File: src/rtl/trap_redirect_unit.sv
// -----------------------------------------------------------------------------
// trap_redirect_unit
//
// Purpose:
//   Turns pipeline exception / ECALL / MRET events into a flush, a short
//   pipeline drain, and a redirect of the fetch stage. The event is accepted
//   in IDLE. Flush and commit pulses are issued in that same cycle. The unit
//   then waits DRAIN_CYCLES enabled cycles and holds a redirect request until
//   fetch accepts it.
//
// Parameters:
//   XLEN          width code; datapath width W = 1 << (XLEN + 4)
//                 (0 -> 16, 1 -> 32, 2 -> 64 bits)
//   DRAIN_CYCLES  enabled cycles spent in DRAIN before REDIRECT (1..7)
//
// Ports:
//   i_clk                    clock, rising edge
//   i_rst                    asynchronous active-low reset
//   i_clk_en                 global clock enable
//   i_exception_code_f_d_ff  D-stage exception code, 4'hF = none
//   i_exception_code_e_m_ff  M-stage exception code, 4'hF = none
//   i_ecall_d                D-stage ECALL decoded
//   i_mret_d                 D-stage MRET decoded
//   i_mtvec                  mtvec CSR (direct mode only)
//   i_mepc                   mepc CSR
//   i_redirect_ready         fetch accepts the redirect
//   o_flush_f_d/_d_e/_e_m    pipeline register flush pulses
//   o_stall_f                hold fetch while the unit is busy
//   o_redirect_valid         redirect request to fetch
//   o_redirect_pc            redirect target (0 when not valid)
//   o_trap_taken             one-cycle pulse: trap committed to CSR file
//   o_mret_e                 one-cycle pulse: MRET committed to CSR file
//   o_busy                   FSM not in IDLE
//   o_dbg_state              current FSM state, for observation only
//
// Redirect handshake (valid/ready):
//   o_redirect_valid rises on entry to REDIRECT and stays high. o_redirect_pc
//   stays stable while it is high. The transfer completes on the first rising
//   edge where o_redirect_valid, i_redirect_ready and i_clk_en are all 1.
//   Valid never depends on ready, and valid is not withdrawn before that
//   edge.
// -----------------------------------------------------------------------------

`ifndef XLEN_16b
`define XLEN_16b 0
`endif
`ifndef XLEN_32b
`define XLEN_32b 1
`endif
`ifndef XLEN_64b
`define XLEN_64b 2
`endif

module trap_redirect_unit #(
    parameter int XLEN         = `XLEN_64b,
    parameter int DRAIN_CYCLES = 2,
    localparam int W           = 1 << (XLEN + 4)
) (
    input  logic         i_clk,
    input  logic         i_rst,
    input  logic         i_clk_en,
    input  logic [3:0]   i_exception_code_f_d_ff,
    input  logic [3:0]   i_exception_code_e_m_ff,
    input  logic         i_ecall_d,
    input  logic         i_mret_d,
    input  logic [W-1:0] i_mtvec,
    input  logic [W-1:0] i_mepc,
    input  logic         i_redirect_ready,
    output logic         o_flush_f_d,
    output logic         o_flush_d_e,
    output logic         o_flush_e_m,
    output logic         o_stall_f,
    output logic         o_redirect_valid,
    output logic [W-1:0] o_redirect_pc,
    output logic         o_trap_taken,
    output logic         o_mret_e,
    output logic         o_busy,
    output logic [1:0]   o_dbg_state
);

    // The counter is loaded with DRAIN_CYCLES-1 and DRAIN exits when it
    // reads 0, so the unit spends exactly DRAIN_CYCLES enabled cycles in
    // DRAIN.
    localparam logic [2:0] DRAIN_LOAD = 3'(DRAIN_CYCLES - 1);
    localparam logic [3:0] NO_EXC     = 4'hF;

    typedef enum logic [1:0] {
        ST_IDLE     = 2'd0,
        ST_DRAIN    = 2'd1,
        ST_REDIRECT = 2'd2
    } state_t;

    state_t         state;
    logic [2:0]     drain_cnt;
    logic [W-1:0]   target;

    // -------------------------------------------------------------------------
    // Event decode and priority (oldest instruction wins):
    //   M-stage exception > D-stage exception > ECALL > MRET
    // ECALL and MRET together resolve to ECALL. MRET is only taken when no
    // trap source is present.
    // -------------------------------------------------------------------------
    logic m_exc;
    logic d_exc;
    logic accept_en;
    logic take_m_trap;
    logic take_d_trap;
    logic take_mret;
    logic accept;

    logic [W-1:0] trap_target;
    logic [W-1:0] mret_target;

    assign m_exc = (i_exception_code_e_m_ff != NO_EXC);
    assign d_exc = (i_exception_code_f_d_ff != NO_EXC);

    // Qualifying with i_rst keeps every pulse at 0 while reset is held, even
    // when event inputs are active during reset.
    assign accept_en = i_rst && i_clk_en && (state == ST_IDLE);

    assign take_m_trap = accept_en && m_exc;
    assign take_d_trap = accept_en && !m_exc && (d_exc || i_ecall_d);
    assign take_mret   = accept_en && !m_exc && !d_exc && !i_ecall_d && i_mret_d;
    assign accept      = take_m_trap || take_d_trap || take_mret;

    // Only direct-mode mtvec is supported: the mode bits are dropped. mepc
    // bit 0 is always clear for a legal return address.
    assign trap_target = {i_mtvec[W-1:2], 2'b00};
    assign mret_target = {i_mepc[W-1:1], 1'b0};

    // Low bits dropped by the alignment above.
    logic unused_csr_low_bits;
    assign unused_csr_low_bits = ^{i_mtvec[1:0], i_mepc[0]};

    // -------------------------------------------------------------------------
    // FSM, drain counter and latched target.
    // State, counter and target update only on enabled cycles. With i_clk_en
    // low, everything holds.
    // -------------------------------------------------------------------------
    always_ff @(posedge i_clk or negedge i_rst) begin
        if (!i_rst) begin
            state     <= ST_IDLE;
            drain_cnt <= 3'd0;
            target    <= '0;
        end else if (i_clk_en) begin
            case (state)
                ST_IDLE: begin
                    if (accept) begin
                        state     <= ST_DRAIN;
                        drain_cnt <= DRAIN_LOAD;
                        // The target is captured once here. CSR writes that
                        // land during DRAIN/REDIRECT cannot move it.
                        target    <= take_mret ? mret_target : trap_target;
                    end
                end

                ST_DRAIN: begin
                    if (drain_cnt == 3'd0) begin
                        state <= ST_REDIRECT;
                    end else begin
                        drain_cnt <= drain_cnt - 3'd1;
                    end
                end

                ST_REDIRECT: begin
                    // Returning to IDLE here lets the very next enabled cycle
                    // accept a new event.
                    if (i_redirect_ready) begin
                        state <= ST_IDLE;
                    end
                end

                default: begin
                    state     <= ST_IDLE;
                    drain_cnt <= 3'd0;
                end
            endcase
        end
    end

    // -------------------------------------------------------------------------
    // Outputs
    // Pulses are tied to the accept decision, so they fire in the accept cycle
    // and are 0 whenever i_clk_en is low. Level outputs come only from the
    // registered state.
    // -------------------------------------------------------------------------
    assign o_flush_f_d  = accept;
    assign o_flush_d_e  = accept;
    assign o_flush_e_m  = take_m_trap;
    assign o_trap_taken = take_m_trap || take_d_trap;
    assign o_mret_e     = take_mret;

    assign o_busy           = (state != ST_IDLE);
    assign o_stall_f        = (state != ST_IDLE);
    assign o_redirect_valid = (state == ST_REDIRECT);
    assign o_redirect_pc    = (state == ST_REDIRECT) ? target : '0;
    assign o_dbg_state      = state;

endmodule

File: config.mk
export PLATFORM = ihp-sg13g2
export DESIGN_NAME = trap_redirect_unit
export DESIGN_NICKNAME = d
export VERILOG_FILES = /design/src/rtl/trap_redirect_unit.sv
export SDC_FILE = /design/constraint.sdc
export NUM_CORES = 1
export LEC_CHECK = 0
export ABC_AREA = 1
export BUFFER_PORTS_ARGS = -buffer_cell sg13g2_buf_2
export CAP_MARGIN = 10
export CORE_MARGIN = 17
export CORE_UTILIZATION = 50
export CTS_CLUSTER_DIAMETER = 60
export DETAILED_ROUTE_END_ITERATION = 6
export PLACE_DENSITY = 0.93
export SETUP_SLACK_MARGIN = 0.4
export SKIP_LAST_GASP = 1
export SLEW_MARGIN = 15
export SYNTH_ARGS = -nofsm -noshare
export SYNTH_HDL_FRONTEND = slang
export SYNTH_SLANG_ARGS = --single-unit
export TNS_END_PERCENT = 10
File: constraint.sdc
create_clock -name i_clk -period 1.55 [get_ports i_clk]
set_clock_uncertainty 0.2 [all_clocks]
set_input_delay 0.3875 -clock i_clk [delete_from_list [all_inputs] [get_ports i_clk]]
set_output_delay 0.3875 -clock i_clk [all_outputs]
set_load 0.01 [all_outputs]
# == Yosys cells after proc, flatten, opt, wreduce, memory -nomap -nowiden ==
# Index checks and enable logic that the tools add are counted.
# totals
ff_bits,69
in_bits,142
# op_classes
add_sub_neg,1
n_eq_ne,8
n_mux,9
bitwise,1
n_reduce_logical,20
# op_table
cell,count
$mux W64,2
$pmux W3 S3,1
$logic_and A1 B1 Y1,8
$ne A2 B2 Y1 const B,4
$ne A4 B4 Y1 const B,2
$reduce_and A4 Y1,2
$mux W2,3
$mux W3,2
$pmux W2 S3,1
$logic_not A1 Y1,3
$logic_not A3 Y1,1
$logic_or A1 B1 Y1,3
$reduce_and A3 Y1,1
$sub A3 B1 Y3 const B,1
$eq A2 B1 Y1 const B,1
$eq A2 B2 Y1 const B,1
$logic_not A2 Y1,1
$reduce_bool A2 Y1,1
$not A1 Y1,1

# == Logic depth before layout (Yosys ltp) ==
# Gate-level depths: netlist of run 1.
# logic_depth
ltp_word,9
depth_mapped,10
depth_no_buf,8

# == Worst setup path before layout of run 1 ==
# Ideal clock, no wire load.
# synth_path
path_kind,in2out
startpoint,in i_ecall_d
endpoint,out o_flush_f_d
arrival_time_ns,1.037
required_ns,0.962
slack_ns,-0.074
cell_stages,9
cell_sequence,inv_1 -> nor2b_1 -> nand3_1 -> buf_4 -> nand2_2 -> nand2_2 -> buf_8 -> buf_4 -> buf_1
# synth_between
elab_chain_len,4
# synth_lines
element,line,text
"start, declared",64,"input logic i_ecall_d,"
$logic_or A1 B1 Y1 or $logic_not A1 Y1 (tied branches),"122, 123",
"$logic_and A1 B1 Y1, on equally long branches","122, 123",
$logic_or A1 B1 Y1 or $logic_and A1 B1 Y1 (tied branches),"124, 123",
$logic_or A1 B1 Y1 (*),124,assign accept = take_m_trap || take_d_trap || take_mret;
"end, declared",69,"output logic o_flush_f_d,"
# Every way passes the cells marked *; elsewhere a longest branch is shown, timed or not.

# == Worst setup path in the final report of run 1 ==
# layout_path
startpoint,"reg state[0], in the netlist o_dbg_state[0]"
endpoint,reg drain_cnt[2]
# layout_between
elab_chain_len,9
# layout_lines
element,line,text
"start, declared",93,state_t state;
"start signal, assigned",142,state <= ST_IDLE;
"start signal, assigned",149,state <= ST_DRAIN;
"start signal, assigned",159,state <= ST_REDIRECT;
$logic_not A2 Y1,"119, 146",
$logic_and A1 B1 Y1,119,assign accept_en = i_rst && i_clk_en && (state == ST_IDLE);
$logic_and A1 B1 Y1,"122, 123",
$logic_and A1 B1 Y1 (3 in series),123,assign take_mret = accept_en && !m_exc && !d_exc && !i_ecall_d && i_mret_d;
$logic_or A1 B1 Y1,124,
$ne A2 B2 Y1 (no source line),--,
$reduce_and A4 Y1 (no source line),--,
"end signal, assigned",161,drain_cnt <= drain_cnt - 3'd1;
"end, declared",94,logic [2:0] drain_cnt;
# Several ways; a longest one is shown, not always the timed one.
# A chain may end at the register's enable or synchronous reset.

==> metrics.md, run 1 <==
| Metric | Value |
|---|---|
| Seq/Total Area, Yosys | 0.420 |
| R2r endpoint | drain_cnt[2] |
| Max VDD drop | 9250 µV |
| Post-route cell area | 11200 µm² |
| WL Metal3 | 8010 µm |
| Clock Root Buffer | buf_4 |
| CTS tree | done |
| Yosys Warn Count | 1 |
| Max Cap Violations | 0 |
| Clk slew on worst S/H paths | 0.03 ns |
| Status | finished, violations left |
| Syn_nets | 680 |
| Num ports | 216 |
| Cell Rows | 32 |
| Max-fanout violation count | 1 |
| Worst Tran Pin Value | 0.246 ns |
| Post-synthesis cell type count | 21 |
| Share of cells above drive strength 1 | 0.463 |
| Peak Freq | 553 MHz |
| Final min period | 1.81 ns |
| Dpl hpwl | 17700 µm |
| Die ar. | 25600 µm² |
| Power share of the clock group | 0.174 |
| Placeable core area | 15200 µm² |
| Crit Path Max Fanout | 5 |
| Largest net degree at the start of global routing | 17 |
| H-tree depth | 4 |
| Hold Crit Class | primary input to register |
| Internal reg-to-reg setup slack | -0.26 ns |
| Reg2reg path depth | 16 |
| WP data arrival | 1.81 ns |
| Vias in the first global route | 4690 |
| FF+latch count, synth | 68 |
| Sequential share of power | 0.486 |
| Endpoint class of the critical path | register |
| Metal4 wire len | 2000 µm |
| Slew HR | 0.902 |
| CTS Sinks | 68 |
| Ant diodes | 0 |
| Mapped cell area | 7940 µm² |
| Final Hold Vio Count | 0 |
| Drc violations | 0 |
| Synth Instances | 538 |
| TritonCTS Buffers | 17 |
| Nets | 985 |
| PnR worst setup slack | -0.260 ns |
| PortBufs | 211 |
| Total track usage | 0.112 |
| Area Overhead vs Synth | 40.6% |
| RSZ-0062 raised after global routing | true |
| Setup TNS | -9.78 ns |
| Combinational share of power | 0.341 |
| First-pass GRT wire length | 32900 µm |
| Switch share | 0.271 |
| CP Data Required Time | 1.55 ns |
| Worst slack, placed | -0.392 ns |
| Vias/cell | 5.53 |
| Sw power | 0.00206 W |
| CP endpoint | drain_cnt[2] |
| Power density over cell area | 680 nW/µm² |
| Min Hold Slack | 0.0390 ns |
| Int Power | 0.00553 W |
| # Taps | 0 |
| Cell Area, Placed | 10000 µm² |
| Die H | 160 µm |
| Metal2 wire length | 12300 µm |
| CTS Buffer Depth | 2 |
| Initial Utilization | 0.524 |
| Failing checks | fanout limit, setup timing |
| Detailed Route Iter0 Violations | 343 |
| WL/cell | 26.1 µm |
| Grt ovf | 0 |
| Tot Pwr | 0.00759 W |
| Final worst path period share | 1.17 |
| Final setup violating endpoints | 82 |
| Reg2reg start | o_dbg_state[0] |
| Max-slew violations | 0 |
| DRT Wirelength | 22300 µm |
| Via count | 4734 |
| CP Class | register to register |
| Antenna-violating nets left | 0 |
| Worst Setup SP | o_dbg_state[0] |
| CP startpoint kind | register |
| Pleak | 349 nW |
| Total iterations of the first detailed-routing run | 4 |
| Routability Congestion | 0.601 |
| Clock latency on the worst-skew pair | 0.33 ns |
| CTS Hold Buffers Added | 0 |
| Chip Width | 160 µm |
| Initial antenna violation count | 0 |
| Avg Cell Area, Syn | 14.8 µm² |
## how the worst min path moves through the flow
stage,from,end,slack [ns],cells after the start
floorplan,drain_cnt[2],drain_cnt[2],0.07,2
global placement,drain_cnt[2],drain_cnt[2],0.09,2
detailed placement,target[25],target[25],0.09,2
CTS,i_mepc[1],target[1],0.03,3
global route,i_mepc[1],target[1],0.03,3
finish,i_mepc[1],target[1],0.04,3
## per-stage QoR
| step | util | std cells |
|---|---|---|
| final | 0.737 | 856 |
| after global routing | 0.737 | 856 |
| after CTS | 0.717 | 846 |
| after detailed placement | 0.662 | 798 |
| after global placement | 0.659 | 792 |
| after floorplan | - | 538 |
## power groups by stage
stage                     Sequential, W  Clock [W]  Combinational [W]
final                           0.00368    0.00132            0.00258
after global routing            0.00373    0.00143            0.00281
after CTS                       0.00368    0.00134            0.00235
after detailed placement        0.00371          0            0.00208
after global placement          0.00367          0            0.00194
after floorplan                 0.00365          0            0.00139
## registers in the layout, indices dropped and copies added (netlist names)
register / flops
o_dbg_state: 2
drain_cnt: 3
target: 63
## synth_stat cells, drive strengths merged
cell type | count | area (µm²)
a21oi | 4 | 36.3
a22oi | 1 | 10.8
nand2b | 125 | 1450
nand4 | 4 | 43.5
o21ai | 63 | 572
buf | 39 | 778
nor2 | 69 | 515
dfrbpq | 68 | 3330
nand3 | 66 | 599
nand2 | 22 | 174
nor2b | 1 | 9.07
inv | 74 | 403
nor3 | 1 | 9.07
tielo | 1 | 7.26
## per-layer routing
metal	vias to the layer above	part of all wire	global-route usage
Metal5	-	0.000045	0
Metal4	2	0.089	0.0145
Metal3	248	0.36	0.146
Metal2	2126	0.55	0.311
Metal1	2358	-	-
## worst max-delay path, cell delays in order (launching register included)
cell	delay, ns
dfrbpq_2	0.21
nor2_2	0.07
inv_2	0.06
nor2_2	0.09
nand2_2	0.08
buf_1	0.08
buf_1	0.07
buf_1	0.08
buf_2	0.08
buf_2	0.07
buf_1	0.06
buf_1	0.07
buf_2	0.07
nand3_1	0.10
nand3_1	0.15
nand2_1	0.07
nand2_1	0.07
## area by class of cell
type	count	area, µm²
tie cells	1	7.26
fillers	681	3990
repair buffers	325	3360
inverters	74	412
clock inverters	12	65.3
clock buffers	20	414
multi-input cells	356	3570
flip-flops and latches	68	3330
## cells in the final DEF (no fill, tap or decap), drive strengths merged
master,count
o21ai,63
buf,345
nor2b,1
inv,86
tielo,1
nand4,4
nor3,1
nand3,66
a21oi,4
nand2,22
nor2,69
nand2b,125
dfrbpq,68
a22oi,1
## repair_timing
| action | in CTS | in global routing |
|---|---|---|
| setup buffers | 16 | 10 |
| resized for setup | 46 | 31 |
| pin swaps | 6 | 13 |
| hold endpoints to repair | 0 | 0 |
| setup endpoints to repair | 185 | 189 |
## logic make-up after synthesis
logic type	share of synthesized area
buffers and inverters	0.149
AO/OA/AOI/OAI	0.0779
other	0.000914
flip-flops	0.420
AND/OR/NAND/NOR	0.353
(Power assumes the default switching activity.)
==> run 2: changes to the inputs <==
--- a/config.mk
+++ b/config.mk
@@ -8,7 +8,6 @@
 export ABC_AREA = 1
 export BUFFER_PORTS_ARGS = -buffer_cell sg13g2_buf_2
 export CAP_MARGIN = 10
-export CORE_MARGIN = 17
 export CORE_UTILIZATION = 50
 export CTS_CLUSTER_DIAMETER = 60
 export DETAILED_ROUTE_END_ITERATION = 6
==> metrics.md, run 2 (synthesis results as in run 1) <==
| Metric | Value |
|---|---|
| Die H | 161 µm |
| Drc violations | 0 |
| Final worst path period share | 1.10 |
| Die ar. | 25900 µm² |
| WP data arrival | 1.12 ns |
| Tot Pwr | 0.00768 W |
| Max Cap Violations | 0 |
| CP startpoint kind | register |
| Crit Path Max Fanout | 6 |
| Routability Congestion | 0.571 |
| Clock latency on the worst-skew pair | 0.33 ns |
| Nets | 980 |
| TritonCTS Buffers | 17 |
| CTS Sinks | 68 |
| PortBufs | 211 |
| Slew HR | 0.908 |
| Max-fanout violation count | 1 |
| CTS Buffer Depth | 2 |
| Clock Root Buffer | buf_4 |
| Cells on Worst Hold Path | 3 |
| WL/cell | 25.5 µm |
| Reg2reg path depth | 11 |
| Max reg flops | 63 |
| Status | finished, violations left |
| CP Class | register to output port |
| Num ports | 216 |
| Ant diodes | 0 |
| Cell Rows | 32 |
| Filler cell count | 640 |
| PnR worst setup slack | -0.161 ns |
| RSZ-0062 raised after global routing | true |
| Cell Area, Placed | 10100 µm² |
| Vias in the first global route | 4577 |
| Setup TNS | -9.01 ns |
| Clk slew on worst S/H paths | 0.03 ns |
| Hold Crit Class | primary input to register |
| Max VDD drop | 17000 µV |
| Initial Utilization | 0.524 |
| Commonest non-fill, non-tap cell in the layout | buf_2 |
| Metal4 wire len | 1120 µm |
| Total iterations of the first detailed-routing run | 4 |
| Most frequent cells in the layout | buf_2, inv_1, buf_1, nand2b_1 |
| Largest net degree at the start of global routing | 17 |
| Share of cells above drive strength 1 | 0.458 |
| Worst slack, placed | -0.161 ns |
| DRT Wirelength | 21700 µm |
| Initial antenna violation count | 0 |
| # Taps | 0 |
| Pleak | 352 nW |
| CP Data Required Time | 0.96 ns |
| Dpl hpwl | 17200 µm |
| Final min period | 1.71 ns |
| Total track usage | 0.109 |
| Final setup violating endpoints | 69 |
| Antenna-violating nets left | 0 |
| H-tree depth | 4 |
| Chip Width | 161 µm |
| Post-Layout Cell Count | 851 |
| Power density over cell area | 684 nW/µm² |
| Grt ovf | 0 |
| CTS tree | done |
| Peak Freq | 584 MHz |
| Cell count after placement | 800 |
| Endpoint class of the critical path | output port |
| Via count | 4572 |
| WL Metal3 | 7830 µm |
| Vias/cell | 5.37 |
| Failing checks | fanout limit, setup timing |
| Area Overhead vs Synth | 41.5% |
| Detailed Route Iter0 Violations | 289 |
| Metal2 wire length | 12800 µm |
| Placeable core area | 15200 µm² |
| Final Hold Vio Count | 0 |
| Worst Tran Pin Value | 0.230 ns |
| Max-slew violations | 0 |
| Post-route cell area | 11200 µm² |
| First-pass GRT wire length | 32000 µm |
| Most flops, register | target |
run 2: cell count changes in the layout (fill, tap and decap cells not counted), sizes merged:
| cell | before | now |
|---|---|---|
| buf | 345 | 340 |
run 2: final timing paths:
| path | startpoint | endpoint | slack (ns) |
|---|---|---|---|
| worst max-delay path | o_dbg_state[1] | o_redirect_pc[7] | -0.16 |
| worst min-delay path | i_mepc[1] | target[1] | 0.04 |
| worst max register to register | o_dbg_state[1] | target[6] | 0.01 |
| worst min register to register | target[59] | target[59] | 0.10 |
| max in group asynchronous | i_rst | target[29] | 0.33 |
| min in group asynchronous | i_rst | target[60] | 0.29 |
run 2: routing by layer:
layer | up-vias | global-route usage | share of wire
Metal1 | 2342 | - | -
Metal5 | - | 0 | 0
Metal4 | 0 | 0.00297 | 0.052
Metal2 | 2058 | 0.316 | 0.59
Metal3 | 172 | 0.141 | 0.36
run 2: cell type report:
cell class	instances	area [µm²]	share of cell area
flip-flops and latches	68	3330	0.297
clock buffers	20	414	0.0368
tie cells	1	7.26	0.000646
inverters	74	417	0.0372
multi-input cells	356	3590	0.319
repair buffers	320	3410	0.303
clock inverters	12	65.3	0.00582
run 2: power breakdown:
part	internal, W	switching (W)
Combinational	0.00127	0.00140
Clock	0.000821	0.000521
Sequential	0.00351	0.000159
run 2: timing repair:
item | 4_1_cts | 5_1_grt
setup buffers | 18 | 1
pin swaps | 6 | 3
endpoints found under the setup margin | 165 | 172
hold buffers | 0 | 0
gates resized for setup | 33 | 35
run 2: critical path, stage by stage, from the launching register on:
cell and delay [ns]:
dfrbpq_2 0.22, inv_4 0.04, nor2_2 0.09, inv_4 0.11, buf_16 0.11, buf_16 0.08
nor2_2 0.05, buf_2 0.10
run 2: stage by stage:
| stage | util | hold slack, ns |
|---|---|---|
| 2_1_floorplan | - | 0.0739 |
| 5_1_grt | 0.741 | 0.0254 |
| 3_5_place_dp | 0.668 | 0.0950 |
| 4_1_cts | 0.724 | 0.0289 |
| 3_3_place_gp | 0.668 | 0.0922 |
| 6_report | 0.741 | 0.0415 |
